File: config.mk
export PLATFORM = ihp-sg13g2
export DESIGN_NAME = tbird_state_ctrl
export DESIGN_NICKNAME = d
export VERILOG_FILES = /design/src/rtl/tbird_state_ctrl_pkg.sv /design/src/rtl/tbird_state_ctrl_sw_debounce.sv /design/src/rtl/tbird_state_ctrl.sv
export SDC_FILE = /design/constraint.sdc
export NUM_CORES = 1
export LEC_CHECK = 0
export BUFFER_PORTS_ARGS = -buffer_cell sg13g2_buf_2
export CAP_MARGIN = 20
export CORE_MARGIN = 35
export CORE_UTILIZATION = 38
export DETAILED_ROUTE_END_ITERATION = 6
export HOLD_SLACK_MARGIN = 0.1
export SYNTH_ARGS = -nofsm -noshare
export SYNTH_HDL_FRONTEND = slang
export SYNTH_SLANG_ARGS = --single-unit
File: constraint.sdc
create_clock -name clock -period 2 [get_ports clock]
set_input_delay 0.4 -clock clock [delete_from_list [all_inputs] [get_ports clock]]
set_output_delay 0.4 -clock clock [all_outputs]
set_load 0.03 [all_outputs]
File: src/rtl/tbird_state_ctrl_pkg.sv
// Shared definitions for the tail-light control stage: state encodings,
// switch bit positions and the request-decode helper.
package tbird_state_ctrl_pkg;

    // Light state encodings seen by the output stage
    localparam logic [3:0] IDLE   = 4'd0;
    localparam logic [3:0] LEFT   = 4'd1;
    localparam logic [3:0] RIGHT  = 4'd2;
    localparam logic [3:0] HAZARD = 4'd3;

    // Switch bit positions within SW[3:0]
    localparam int SW_LEFT   = 0;
    localparam int SW_RIGHT  = 1;
    localparam int SW_BRAKE  = 2;
    localparam int SW_HAZARD = 3;

    // Priority decode of the debounced switches into a requested light state.
    // Left and right together are treated as a hazard request.
    function automatic logic [3:0] decode_request(input logic [3:0] db);
        logic [3:0] req;
        if (db[SW_HAZARD] || (db[SW_LEFT] && db[SW_RIGHT])) begin
            req = HAZARD;
        end else if (db[SW_LEFT]) begin
            req = LEFT;
        end else if (db[SW_RIGHT]) begin
            req = RIGHT;
        end else begin
            req = IDLE;
        end
        return req;
    endfunction

    // Only the low four encodings are meaningful; anything else is corrupt state
    function automatic logic state_legal(input logic [3:0] s);
        return (s[3:2] == 2'b00);
    endfunction

endpackage

File: src/rtl/tbird_state_ctrl_sw_debounce.sv
// Two-flop synchroniser followed by a per-bit stability counter. A bit's
// debounced value only follows its synchronised input after the input has
// disagreed with it for DEBOUNCE_CYCLES consecutive cycles.
module sw_debounce #(
    parameter int WIDTH           = 4,
    parameter int DEBOUNCE_CYCLES = 1_000_000
) (
    input  logic             clock,
    input  logic             reset_n,
    input  logic [WIDTH-1:0] raw,
    output logic [WIDTH-1:0] stable
);

    localparam int            CW       = (DEBOUNCE_CYCLES > 1) ? $clog2(DEBOUNCE_CYCLES) : 1;
    localparam logic [CW-1:0] CNT_LAST = CW'(DEBOUNCE_CYCLES - 1);

    logic [WIDTH-1:0] meta_r;
    logic [WIDTH-1:0] sync_r;

    // Bring the asynchronous switch levels into the clock domain
    always_ff @(posedge clock or negedge reset_n) begin
        if (!reset_n) begin
            meta_r <= '0;
            sync_r <= '0;
        end else begin
            meta_r <= raw;
            sync_r <= meta_r;
        end
    end

    for (genvar g = 0; g < WIDTH; g++) begin : g_bit
        logic [CW-1:0] cnt_r;
        logic          stable_r;

        // Count consecutive disagreeing cycles; accept the new level on the last one
        always_ff @(posedge clock or negedge reset_n) begin
            if (!reset_n) begin
                cnt_r    <= '0;
                stable_r <= 1'b0;
            end else if (sync_r[g] == stable_r) begin
                cnt_r    <= '0;
                stable_r <= stable_r;
            end else if (cnt_r == CNT_LAST) begin
                cnt_r    <= '0;
                stable_r <= sync_r[g];
            end else begin
                cnt_r    <= cnt_r + CW'(1);
                stable_r <= stable_r;
            end
        end

        assign stable[g] = stable_r;
    end

endmodule

File: src/rtl/tbird_state_ctrl.sv
// Upstream control for the tail lights: debounced switches, blink clock
// generation, a local copy of the animation step and the light-state FSM.
// State changes are lined up with the animation so a new pattern always
// begins at step 0; only a hazard request may cut an animation short.
module tbird_state_ctrl
    import tbird_state_ctrl_pkg::*;
#(
    parameter int CLK_HZ          = 50_000_000,
    parameter int BLINK_HZ        = 4,
    parameter int DEBOUNCE_CYCLES = 1_000_000
) (
    input  logic       clock,
    input  logic       reset_n,
    input  logic [9:0] SW,
    output logic [3:0] cur,
    output logic       slow_clock,
    output logic       tick,
    output logic [1:0] phase
);

    localparam int            HALF     = CLK_HZ / (2 * BLINK_HZ);
    localparam int            DW       = (HALF > 1) ? $clog2(HALF) : 1;
    localparam logic [DW-1:0] DIV_LAST = DW'(HALF - 1);

    logic [3:0]    db_s;
    logic [3:0]    req_s;
    logic [3:0]    next_cur_s;
    logic          wrap_s;
    logic          rise_s;
    logic          unused_s;

    logic [DW-1:0] div_cnt_r;
    logic          slow_clock_r;
    logic          tick_r;
    logic [1:0]    phase_r;
    logic [3:0]    cur_r;

    sw_debounce #(
        .WIDTH           (4),
        .DEBOUNCE_CYCLES (DEBOUNCE_CYCLES)
    ) u_sw_debounce (
        .clock   (clock),
        .reset_n (reset_n),
        .raw     (SW[3:0]),
        .stable  (db_s)
    );

    // Upper switches and the brake bit play no part in state decisions
    assign unused_s = ^{SW[9:4], db_s[SW_BRAKE]};

    // The edge that raises slow_clock is the one every step-aligned update uses
    assign wrap_s = (div_cnt_r == DIV_LAST);
    assign rise_s = wrap_s & ~slow_clock_r;

    // Half-period divider producing the 50% duty blink clock
    always_ff @(posedge clock or negedge reset_n) begin
        if (!reset_n) begin
            div_cnt_r    <= '0;
            slow_clock_r <= 1'b0;
        end else if (wrap_s) begin
            div_cnt_r    <= '0;
            slow_clock_r <= ~slow_clock_r;
        end else begin
            div_cnt_r    <= div_cnt_r + DW'(1);
            slow_clock_r <= slow_clock_r;
        end
    end

    // Tick marks the cycle in which slow_clock has just gone high
    always_ff @(posedge clock or negedge reset_n) begin
        if (!reset_n) begin
            tick_r <= 1'b0;
        end else begin
            tick_r <= rise_s;
        end
    end

    // Mirror of the output stage's 2-bit counter, which advances on slow_clock rising
    always_ff @(posedge clock or negedge reset_n) begin
        if (!reset_n) begin
            phase_r <= 2'd0;
        end else if (rise_s) begin
            phase_r <= phase_r + 2'd1;
        end else begin
            phase_r <= phase_r;
        end
    end

    // Decide the next light state; the request uses the pre-edge debounced bits
    always_comb begin
        req_s      = decode_request(db_s);
        next_cur_s = cur_r;
        if (rise_s) begin
            if (!state_legal(cur_r)) begin
                next_cur_s = IDLE;
            end else if ((req_s == HAZARD) && (cur_r != HAZARD)) begin
                next_cur_s = HAZARD;
            end else if ((req_s != cur_r) && (phase_r == 2'd3)) begin
                next_cur_s = req_s;
            end else begin
                next_cur_s = cur_r;
            end
        end else begin
            next_cur_s = cur_r;
        end
    end

    // Light-state register
    always_ff @(posedge clock or negedge reset_n) begin
        if (!reset_n) begin
            cur_r <= IDLE;
        end else begin
            cur_r <= next_cur_s;
        end
    end

    assign cur        = cur_r;
    assign slow_clock = slow_clock_r;
    assign tick       = tick_r;
    assign phase      = phase_r;

endmodule
==> qor.txt, run 1 <==
Pin count of the biggest net entering global routing: 17
Critical Path Fanout Max: 7
Tap cell count: 0
CTS clock-pin slew for the worst setup and hold paths: 0.03 ns
Register bit total from synthesis: 98
Clock latency on the worst-skew pair: 0.29 ns
Max-fanout violation count: 1
I/O Pins: 20
Static leakage: 802.6 nW
Worst vdd ir: 0.009283 V
Die H: 218.6 um
Hold Buf Count CTS: 0
Metal4 Wirelength: 225 um
Die area: 47800 um2
All-layer global routing usage: 0.03274
HP Class: register to register
Final min period: 1.553 ns
Clock tree root buffer cell: buf_8
Most frequent cells in the layout: dfrbpq_1 (98), nor2_1 (88), xnor2_1 (49)
Nets@finish: 491
Register share of total power: 0.590
Post-synthesis cell area: 8395 um2
GRT overflow: 0
DR pass1 iterations: 4
Worst Tran Pin Value: 0.3548 ns
Slew margin rel.: 0.8585
Fin crit share: 0.7766
H-tree depth: 4
CTS tree: done
Outcome: finished with violations
First-pass GRT wire length: 18920 um
Setup bufs post-CTS: 0
Rows: 38
Clock sink count: 98
Synth Flop Type: dfrbpq_1
Antenna-violating nets left: 0
Die Wd: 218.6 um
YS warnings: 1
Metal3 WL: 4738 um
Drt total wl: 11290 um
Max cap viols: 0
RSZ-0062 raised after global routing: false
Pwr dens: 487.4 nW/um2
DRT iter0 DRCs: 148
Endpoints failing setup: 0
NetSw: 0.6396 mW
Post-route DRC violation count: 0
Commonest non-fill, non-tap cell in the layout: dfrbpq_1
Power share of the clock group: 0.396
Resize count post-CTS: 0
Hold Fails Final Rpt: 0
Syn avg cell area: 18.87 um2
Highest routed layer: Metal4
Final WS setup: 0.4467 ns
Critical path data arrival time: 1.72 ns
Int Power: 3.898 mW
Metal2 WL: 6322 um
Synth Instances: 445
Avg WL per Cell: 22.99 um
Gate power share: 0.014
Area growth, synth to finish: 10.91%
Total core area: 21300 um2
CP endpoint kind: register
Final setup TNS: 0 ns
Startpoint class of the critical path: register
Max Slew Vio Count: 0
GPL Wtd Cong: 0.4712
Seq/Total Area, Yosys: 0.5719
Layout Skew: 0.003532 ns
Switching share of total power: 0.1409
Final instance area: 9312 um2
Fillers: 1233
WS Path Type: register to register
Initial core utilization: 0.3941
Failing checks: fanout limit
Longest Clk Path Bufs: 2
Cell variety after synth: 31
Fin Hold WS: 0.1935 ns
Port bufs: 10
Number of diodes: 0
Achievable Freq: 0.6438 GHz
Routed via count: 3034
Initial antenna violation count: 0
Via/cell ratio: 6.179
Fraction of layout cells with a size suffix above 1: 0.07943
Crit path required time: 2.17 ns
Worst slack, placed: 0.4956 ns
Vias in the first global route: 3176
Detailed placement HPWL: 8126 um
Num CTS Buffers: 17
DP Area: 8486 um2
-- kinds of logic after synthesis --
group           Yosys count  share of synthesized area
mux                       8                    0.01729
other cells               1                  0.0008645
flops                    98                     0.5719
simple gates            213                     0.2310
buf+inv                  42                    0.03739
compound gates            4                   0.004971
xor+xnor                 79                     0.1366
-- sequential cells by signal (all words and copies together) (netlist names) --
register and count:
u_sw_debounce.g_bit.stable_r 3, u_sw_debounce.sync_r 3, cur 2, phase 2, tick 1, u_sw_debounce.g_bit.cnt_r 60
u_sw_debounce.meta_r 3, div_cnt_r 23, slow_clock 1
-- worst max-delay path, cell delays in order, from the launching register on --
cell	delay, ns
dfrbpq_1	0.23
nand4_1	0.25
buf_1	0.19
nor3_2	0.24
nand3_1	0.23
nor2_1	0.11
mux2_1	0.18
-- synthesized netlist by cell type, types with 3 or more instances --
cell / instances / area share
xnor2_1: 49 / 0.085
and4_1: 10 / 0.017
nor3_1: 8 / 0.0086
nor2_2: 3 / 0.0039
nand2_1: 19 / 0.016
nand2b_1: 4 / 0.0043
dfrbpq_1: 98 / 0.57
nand4_1: 23 / 0.030
nor4_1: 13 / 0.017
buf_2: 5 / 0.0054
inv_1: 22 / 0.014
and3_1: 5 / 0.0076
or2_1: 5 / 0.0054
nor2_1: 88 / 0.076
xor2_1: 30 / 0.052
nand3_1: 22 / 0.024
buf_1: 12 / 0.010
and2_1: 4 / 0.0043
mux2_1: 8 / 0.017
-- layout make-up --
type                    count  area (um2)  share of cell area
tie cells                   2       14.52            0.001559
clock inverters            14       76.20            0.008184
multi-input cells         304        3273              0.3515
inverters                  22       119.8             0.01286
flip-flops and latches     98        4801              0.5156
clock buffers              17       749.3             0.08048
repair buffers             34       277.6             0.02981
-- per-stage QoR --
stage | cells | power (mW) | util
CTS | 491 | 4.578 | 0.4371
global route | 491 | 4.648 | 0.4371
detailed placement | 460 | 2.764 | 0.3983
floorplan | 446 | 2.726 | -
global placement | 460 | 2.762 | 0.3983
finish | 491 | 4.538 | 0.4371
-- layer usage --
metal / global-route usage / up-vias
Metal4: 0 / 0
Metal2: 0.08213 / 1354
Metal5: 0 / -
Metal1: - / 1636
Metal3: 0.05185 / 44
-- path summary, 6_finish.rpt --
kind | from | to | slack [ns] | cells after the start
worst max-delay path | div_cnt_r[0]$_DFF_PN0_ | div_cnt_r[18]$_DFF_PN0_ | 0.45 | 6
worst max register to register | div_cnt_r[0]$_DFF_PN0_ | div_cnt_r[18]$_DFF_PN0_ | 0.45 | 6
min in group asynchronous | reset_n | u_sw_debounce.g_bit[0].cnt_r[14]$_DFF_PN0_ | 0.33 | 1
worst min register to register | u_sw_debounce.meta_r[0]$_DFF_PN0_ | u_sw_debounce.sync_r[0]$_DFF_PN0_ | 0.19 | 0
max in group asynchronous | reset_n | div_cnt_r[19]$_DFF_PN0_ | 1.14 | 4
worst min-delay path | u_sw_debounce.meta_r[0]$_DFF_PN0_ | u_sw_debounce.sync_r[0]$_DFF_PN0_ | 0.19 | 0
-- power by group through the flow --
stage / Sequential [mW] / Clock [mW] / Combinational (mW)
floorplan: 2.70 / 0 / 0.0299
global placement: 2.70 / 0 / 0.0640
detailed placement: 2.70 / 0 / 0.0653
CTS: 2.67 / 1.84 / 0.0657
global route: 2.68 / 1.90 / 0.0734
finish: 2.68 / 1.80 / 0.0643
Note: power is estimated with default switching activity, not from simulation.
==> inputs of run 2 (changes only) <==
==> constraint.sdc (replaced) <==
create_clock -name clock -period 1.4 [get_ports clock]
set_input_delay 0.28 -clock clock [delete_from_list [all_inputs] [get_ports clock]]
set_output_delay 0.28 -clock clock [all_outputs]
set_load 0.03 [all_outputs]
==> qor.txt, run 2 (synthesis gave the netlist of run 1 again) <==
Pin count of the biggest net entering global routing: 17 (unchanged)
Layout Skew: 0.01183 ns (+0.008296 ns)
Hold Fails Final Rpt: 0 (unchanged)
Clock latency on the worst-skew pair: 0.30 ns (about the same)
Final WS setup: 0.1170 ns (-0.3297 ns)
Area of the multi-input gates: 3273 um2 (unchanged)
Max Slew Vio Count: 0 (unchanged)
Reg with most FFs: u_sw_debounce.g_bit.cnt_r
GPL Wtd Cong: 0.4708 (about the same)
H-tree depth: 4 (unchanged)
Max-fanout violation count: 1 (unchanged)
Initial core utilization: 0.3941 (unchanged)
WS Path Type: register to register
Tap cell count: 0 (unchanged)
Metal3 WL: 4541 um (-4.2%)
Die Wd: 218.6 um (unchanged)
Achievable Freq: 0.7794 GHz (+21%)
NetSw: 0.9066 mW (+42%)
Startpoint class of the critical path: register
Fraction of layout cells with a size suffix above 1: 0.07937 (about the same)
Commonest non-fill, non-tap cell in the layout: dfrbpq_1
Avg WL per Cell: 21.73 um (-5.5%)
Vias in the first global route: 3108 (-2.1%)
Finished Layout Cells: 504 (+2.6%)
Antenna-violating nets left: 0 (unchanged)
Die H: 218.6 um (unchanged)
Detailed placement HPWL: 8140 um (+0.18%)
All-layer global routing usage: 0.03134 (-0.001394)
Critical path data arrival time: 1.47 ns (-0.25 ns)
Largest register FFs: 60 (unchanged)
Int Power: 5.575 mW (+43%)
Biggest regs: u_sw_debounce.g_bit.cnt_r (60), div_cnt_r (23)
Slew margin rel.: 0.8789 (+0.02044)
Initial antenna violation count: 0 (unchanged)
Post-route total power: 6.482 mW (+43%)
Critical Path Fanout Max: 7 (unchanged)
Longest Clk Path Bufs: 2 (unchanged)
DRT iter0 DRCs: 102 (-31%)
Clock sink count: 98 (unchanged)
CP endpoint kind: register
Nets@finish: 504 (+2.6%)
Fillers: 1231 (-0.16%)
Outcome: finished with violations
Area growth, synth to finish: 12.38%
Rows: 38 (unchanged)
Fin crit share: 0.9164 (+0.1398)
CTS clock-pin slew for the worst setup and hold paths: 0.03 ns (about the same)
Worst slack, placed: 0.07378 ns (-0.4218 ns)
First-pass GRT wire length: 17960 um (-5.1%)
Failing checks: fanout limit
Pwr dens: 687.0 nW/um2 (+41%)
Gate power share: 0.015 (about the same)
DR pass1 iterations: 4 (unchanged)
Total core area: 21300 um2 (unchanged)
Post-route DRC violation count: 0 (unchanged)
Endpoints failing setup: 0 (unchanged)
HP Class: register to register
RSZ-0062 raised after global routing: false
Most frequent cells in the layout: dfrbpq_1 (98), nor2_1 (88), xnor2_1 (49)
Worst vdd ir: 0.003367 V (-64%)
Metal4 Wirelength: 73 um (-68%)
Power share of the clock group: 0.396 (about the same)
Via/cell ratio: 6.002 (-2.9%)
Drt total wl: 10950 um (-3.0%)
Max cap viols: 0 (unchanged)
Reg area: 4801 um2 (unchanged)
Num CTS Buffers: 17 (unchanged)
Routed via count: 3025 (-0.30%)
Clock tree root buffer cell: buf_8
Crit path required time: 1.58 ns (-0.59 ns)
Die area: 47800 um2 (unchanged)
Number of diodes: 0 (unchanged)
Placed Cells incl. Taps: 469 (+2.0%)
Metal2 WL: 6339 um (+0.27%)
Final min period: 1.283 ns (-0.2703 ns)
Worst Tran Pin Value: 0.3035 ns (-0.05126 ns)
Final setup TNS: 0 ns (unchanged)
I/O Pins: 20 (unchanged)
Static leakage: 796.2 nW (-0.80%)
GRT overflow: 0 (unchanged)
Register share of total power: 0.589 (about the same)
Switching share of total power: 0.1399 (-0.001065)
Port bufs: 10 (unchanged)
CTS tree: done
## run 2: final cells by class
cell class | instances | share of cell area
clock inverters | 14 | 0.008077
clock buffers | 17 | 0.07942
tie cells | 2 | 0.001538
inverters | 22 | 0.01269
multi-input cells | 304 | 0.3469
repair buffers | 47 | 0.04250
flip-flops and latches | 98 | 0.5088
## run 2: repair_timing
action	in CTS	in global routing
endpoints found under the setup margin	0	7
hold endpoints to repair	3	0
gates resized for setup	0	1
setup buffers	0	1
hold buffers	3	0
## run 2: path summary, 6_finish.rpt
path	startpoint	to	slack, ns	cells after the start
max	u_sw_debounce.g_bit[1].cnt_r[1]$_DFF_PN0_	u_sw_debounce.g_bit[1].cnt_r[17]$_DFF_PN0_	0.12	5
min	u_sw_debounce.meta_r[1]$_DFF_PN0_	u_sw_debounce.sync_r[1]$_DFF_PN0_	0.19	0
max reg2reg	u_sw_debounce.g_bit[1].cnt_r[1]$_DFF_PN0_	u_sw_debounce.g_bit[1].cnt_r[17]$_DFF_PN0_	0.12	5
min reg2reg	u_sw_debounce.meta_r[1]$_DFF_PN0_	u_sw_debounce.sync_r[1]$_DFF_PN0_	0.19	0
max in group asynchronous	reset_n	u_sw_debounce.g_bit[0].cnt_r[8]$_DFF_PN0_	0.74	3
min in group asynchronous	reset_n	u_sw_debounce.g_bit[0].cnt_r[0]$_DFF_PN0_	0.34	2
## run 2: power groups by stage
stage / registers, mW / clock network [mW] / logic, mW
5_1_grt: 3.82 / 2.72 / 0.110
6_report: 3.82 / 2.56 / 0.0970
2_1_floorplan: 3.85 / 0 / 0.0427
3_3_place_gp: 3.85 / 0 / 0.0925
3_5_place_dp: 3.86 / 0 / 0.0936
4_1_cts: 3.82 / 2.61 / 0.0997
## run 2: worst max-delay path, cell delays in order, from the launching register on
cell and delay, ns:
dfrbpq_1 0.23, nand4_1 0.26, or4_1 0.36, nor3_1 0.16
xnor2_1 0.13, nor2_1 0.05
## run 2: through the flow
stage          area (um2)  hold slack, ns  utilization
6_report             9435          0.1930       0.4429
5_1_grt              9435          0.1933       0.4429
4_1_cts              9419          0.1915       0.4421
3_5_place_dp         8544          0.1859       0.4010
3_3_place_gp         8544          0.1862       0.4010
2_1_floorplan        8402          0.1836            -
## run 2: routing by layer
metal,vias to the layer above,GRT usage,share of wire
Metal4,0,0,0.0067
Metal3,25,0.04864,0.41
Metal5,-,0,0
Metal1,1660,-,-
Metal2,1340,0.07989,0.58
==> inputs of run 3 (changes only) <==
--- a/config.mk
+++ b/config.mk
@@ -8,7 +8,7 @@
 export BUFFER_PORTS_ARGS = -buffer_cell sg13g2_buf_2
 export CAP_MARGIN = 20
 export CORE_MARGIN = 35
-export CORE_UTILIZATION = 38
+export CORE_UTILIZATION = 35
 export DETAILED_ROUTE_END_ITERATION = 6
 export HOLD_SLACK_MARGIN = 0.1
 export SYNTH_ARGS = -nofsm -noshare
==> qor.txt, run 3 (synthesis gave the netlist of run 1 again) <==
Max Slew Vio Count: 0 (unchanged)
Most used cell, CP: buf_2
Port bufs: 10 (unchanged)
Buf/Inv on CP: 3 (+3)
GRT overflow: 0 (unchanged)
Total core area: 23370 um2 (+9.7%)
Area growth, synth to finish: 12.88%
Die area: 50570 um2 (+5.8%)
Pin count of the biggest net entering global routing: 17 (unchanged)
Fin Hold WS: 0.1943 ns (+0.001253 ns)
Nets@finish: 504 (unchanged)
Fillers: 1374 (+12%)
Number of diodes: 0 (unchanged)
Rows: 40 (+5.3%)
Detailed placement HPWL: 8194 um (+0.67%)
Achievable Freq: 0.7788 GHz (about the same)
WS Path Type: register to register
Fraction of layout cells with a size suffix above 1: 0.08333 (+0.003968)
Initial core utilization: 0.3592 (-0.03482)
Post-route total power: 6.501 mW (+0.28%)
Startpoint class of the critical path: register
Critical path's slowest cell: dfrbpq_1
Crit path required time: 1.58 ns (about the same)
Clock latency on the worst-skew pair: 0.29 ns (about the same)
CP endpoint kind: register
Biggest regs: u_sw_debounce.g_bit.cnt_r (60), div_cnt_r (23)
Placed Cells incl. Taps: 469 (unchanged)
CP delay by family, top: simple AND/OR/NAND/NOR gates
CTS clock-pin slew for the worst setup and hold paths: 0.03 ns (about the same)
Final setup TNS: 0 ns (unchanged)
Commonest non-fill, non-tap cell in the layout: dfrbpq_1
Die H: 224.9 um (+2.9%)
CP Cell Sequence: nand4_1 > buf_2 > nor4_2 > and4_1 > buf_2 > buf_1 > nor2_1
Num CTS Buffers: 17 (unchanged)
H-tree depth: 4 (unchanged)
Routed via count: 3063 (+1.3%)
Drt total wl: 11270 um (+2.8%)
DR pass1 iterations: 4 (unchanged)
Max-fanout violation count: 1 (unchanged)
CTS tree: done
Largest register FFs: 60 (unchanged)
All-layer global routing usage: 0.03080 (-0.0005437)
I/O Pins: 20 (unchanged)
Post-route DRC violation count: 0 (unchanged)
Reg with most FFs: u_sw_debounce.g_bit.cnt_r
Failing checks: fanout limit
Fin crit share: 0.9171 (about the same)
Layout Skew: 0.004356 ns (-0.007471 ns)
Most frequent cells in the layout: dfrbpq_1 (98), nor2_1 (88), xnor2_1 (49)
Pwr dens: 686.0 nW/um2 (-0.16%)
Endpoints failing setup: 0 (unchanged)
Max cap viols: 0 (unchanged)
GPL Wtd Cong: 0.4773 (+1.4%)
Finished Layout Cells: 504 (unchanged)
Die Wd: 224.9 um (+2.9%)
Critical Path Fanout Max: 8 (+1)
Avg WL per Cell: 22.35 um (+2.8%)
Initial antenna violation count: 0 (unchanged)
HP Class: register to register
Hold Fails Final Rpt: 0 (unchanged)
Clock tree root buffer cell: buf_8
Worst vdd ir: 0.004773 V (+42%)
Final min period: 1.284 ns (+0.0009640 ns)
Static leakage: 923.2 nW (+16%)
Vias in the first global route: 3160 (+1.7%)
Slew margin rel.: 0.8769 (-0.002070)
Via/cell ratio: 6.077 (+1.3%)
RSZ-0062 raised after global routing: false
Antenna-violating nets left: 0 (unchanged)
Worst Tran Pin Value: 0.3087 ns (+0.005192 ns)
DRT iter0 DRCs: 73 (-28%)
Outcome: finished with violations
Critical path data arrival time: 1.46 ns (about the same)
Longest Clk Path Bufs: 2 (unchanged)
First-pass GRT wire length: 18780 um (+4.5%)
Clock sink count: 98 (unchanged)
Tap cell count: 0 (unchanged)
Crit-path max cell delay: 0.22 ns (-0.14 ns)
run 3: cell types whose count changed in the layout (fill, tap and decap cells not counted):
cell	change
nor4_2	+1
buf_1	-1
nor4_1	-1
buf_2	-1
buf_8	+2
run 3: final cells by class:
type	count	area, um2	share of cell area
clock buffer	17	749.3	0.07907
multi-input combinational	304	3284	0.3465
sequential	98	4801	0.5066
inverter	22	119.8	0.01264
timing repair buffer	47	431.8	0.04557
tie	2	14.52	0.001532
clock inverter	14	76.20	0.008041
run 3: report_power, final:
part | internal, mW | total, mW | switching [mW]
combinational | 0.0355 | 0.102 | 0.0666
sequential | 3.80 | 3.82 | 0.0179
clock | 1.74 | 2.58 | 0.838
run 3: worst paths after layout:
check | from | end | slack, ns | cells past startpoint
worst max-delay path | div_cnt_r[0]$_DFF_PN0_ | div_cnt_r[11]$_DFF_PN0_ | 0.12 | 7
worst max register to register | div_cnt_r[0]$_DFF_PN0_ | div_cnt_r[11]$_DFF_PN0_ | 0.12 | 7
min in group asynchronous | reset_n | u_sw_debounce.g_bit[0].cnt_r[15]$_DFF_PN0_ | 0.26 | 1
worst min register to register | u_sw_debounce.meta_r[1]$_DFF_PN0_ | u_sw_debounce.sync_r[1]$_DFF_PN0_ | 0.19 | 0
worst min-delay path | u_sw_debounce.meta_r[1]$_DFF_PN0_ | u_sw_debounce.sync_r[1]$_DFF_PN0_ | 0.19 | 0
max in group asynchronous | reset_n | slow_clock$_DFFE_PN0P_ | 0.67 | 4
run 3: timing repair:
item	in CTS	in global routing
setup buffers	0	1
hold buffers	3	0
setup endpoints to repair	0	6
endpoints found under the hold margin	3	0
resized for setup	0	1
run 3: worst register-to-register path, delay by kind of cell, from the launching register on:
| kind | cells | stage delay, ns |
|---|---|---|
| flops | 1 | 0.22 |
| buf+inv | 3 | 0.41 |
| simple gates | 4 | 0.54 |
run 3: metal layers:
layer,vias to the layer above,GRT usage,wire (um)
Metal2,1368,0.07643,6354
Metal3,37,0.04932,4781
Metal5,-,0,0
Metal1,1658,-,-
Metal4,0,0,130
run 3: metrics by stage:
step / utilization / setup WS (ns) / cell area [um2]
2_1_floorplan: - / 0.2255 / 8402
3_3_place_gp: 0.3667 / 0.1386 / 8569
3_5_place_dp: 0.3670 / 0.09217 / 8577
4_1_cts: 0.4044 / 0.05270 / 9451
5_1_grt: 0.4055 / 0.009613 / 9477
6_report: 0.4055 / 0.1160 / 9477
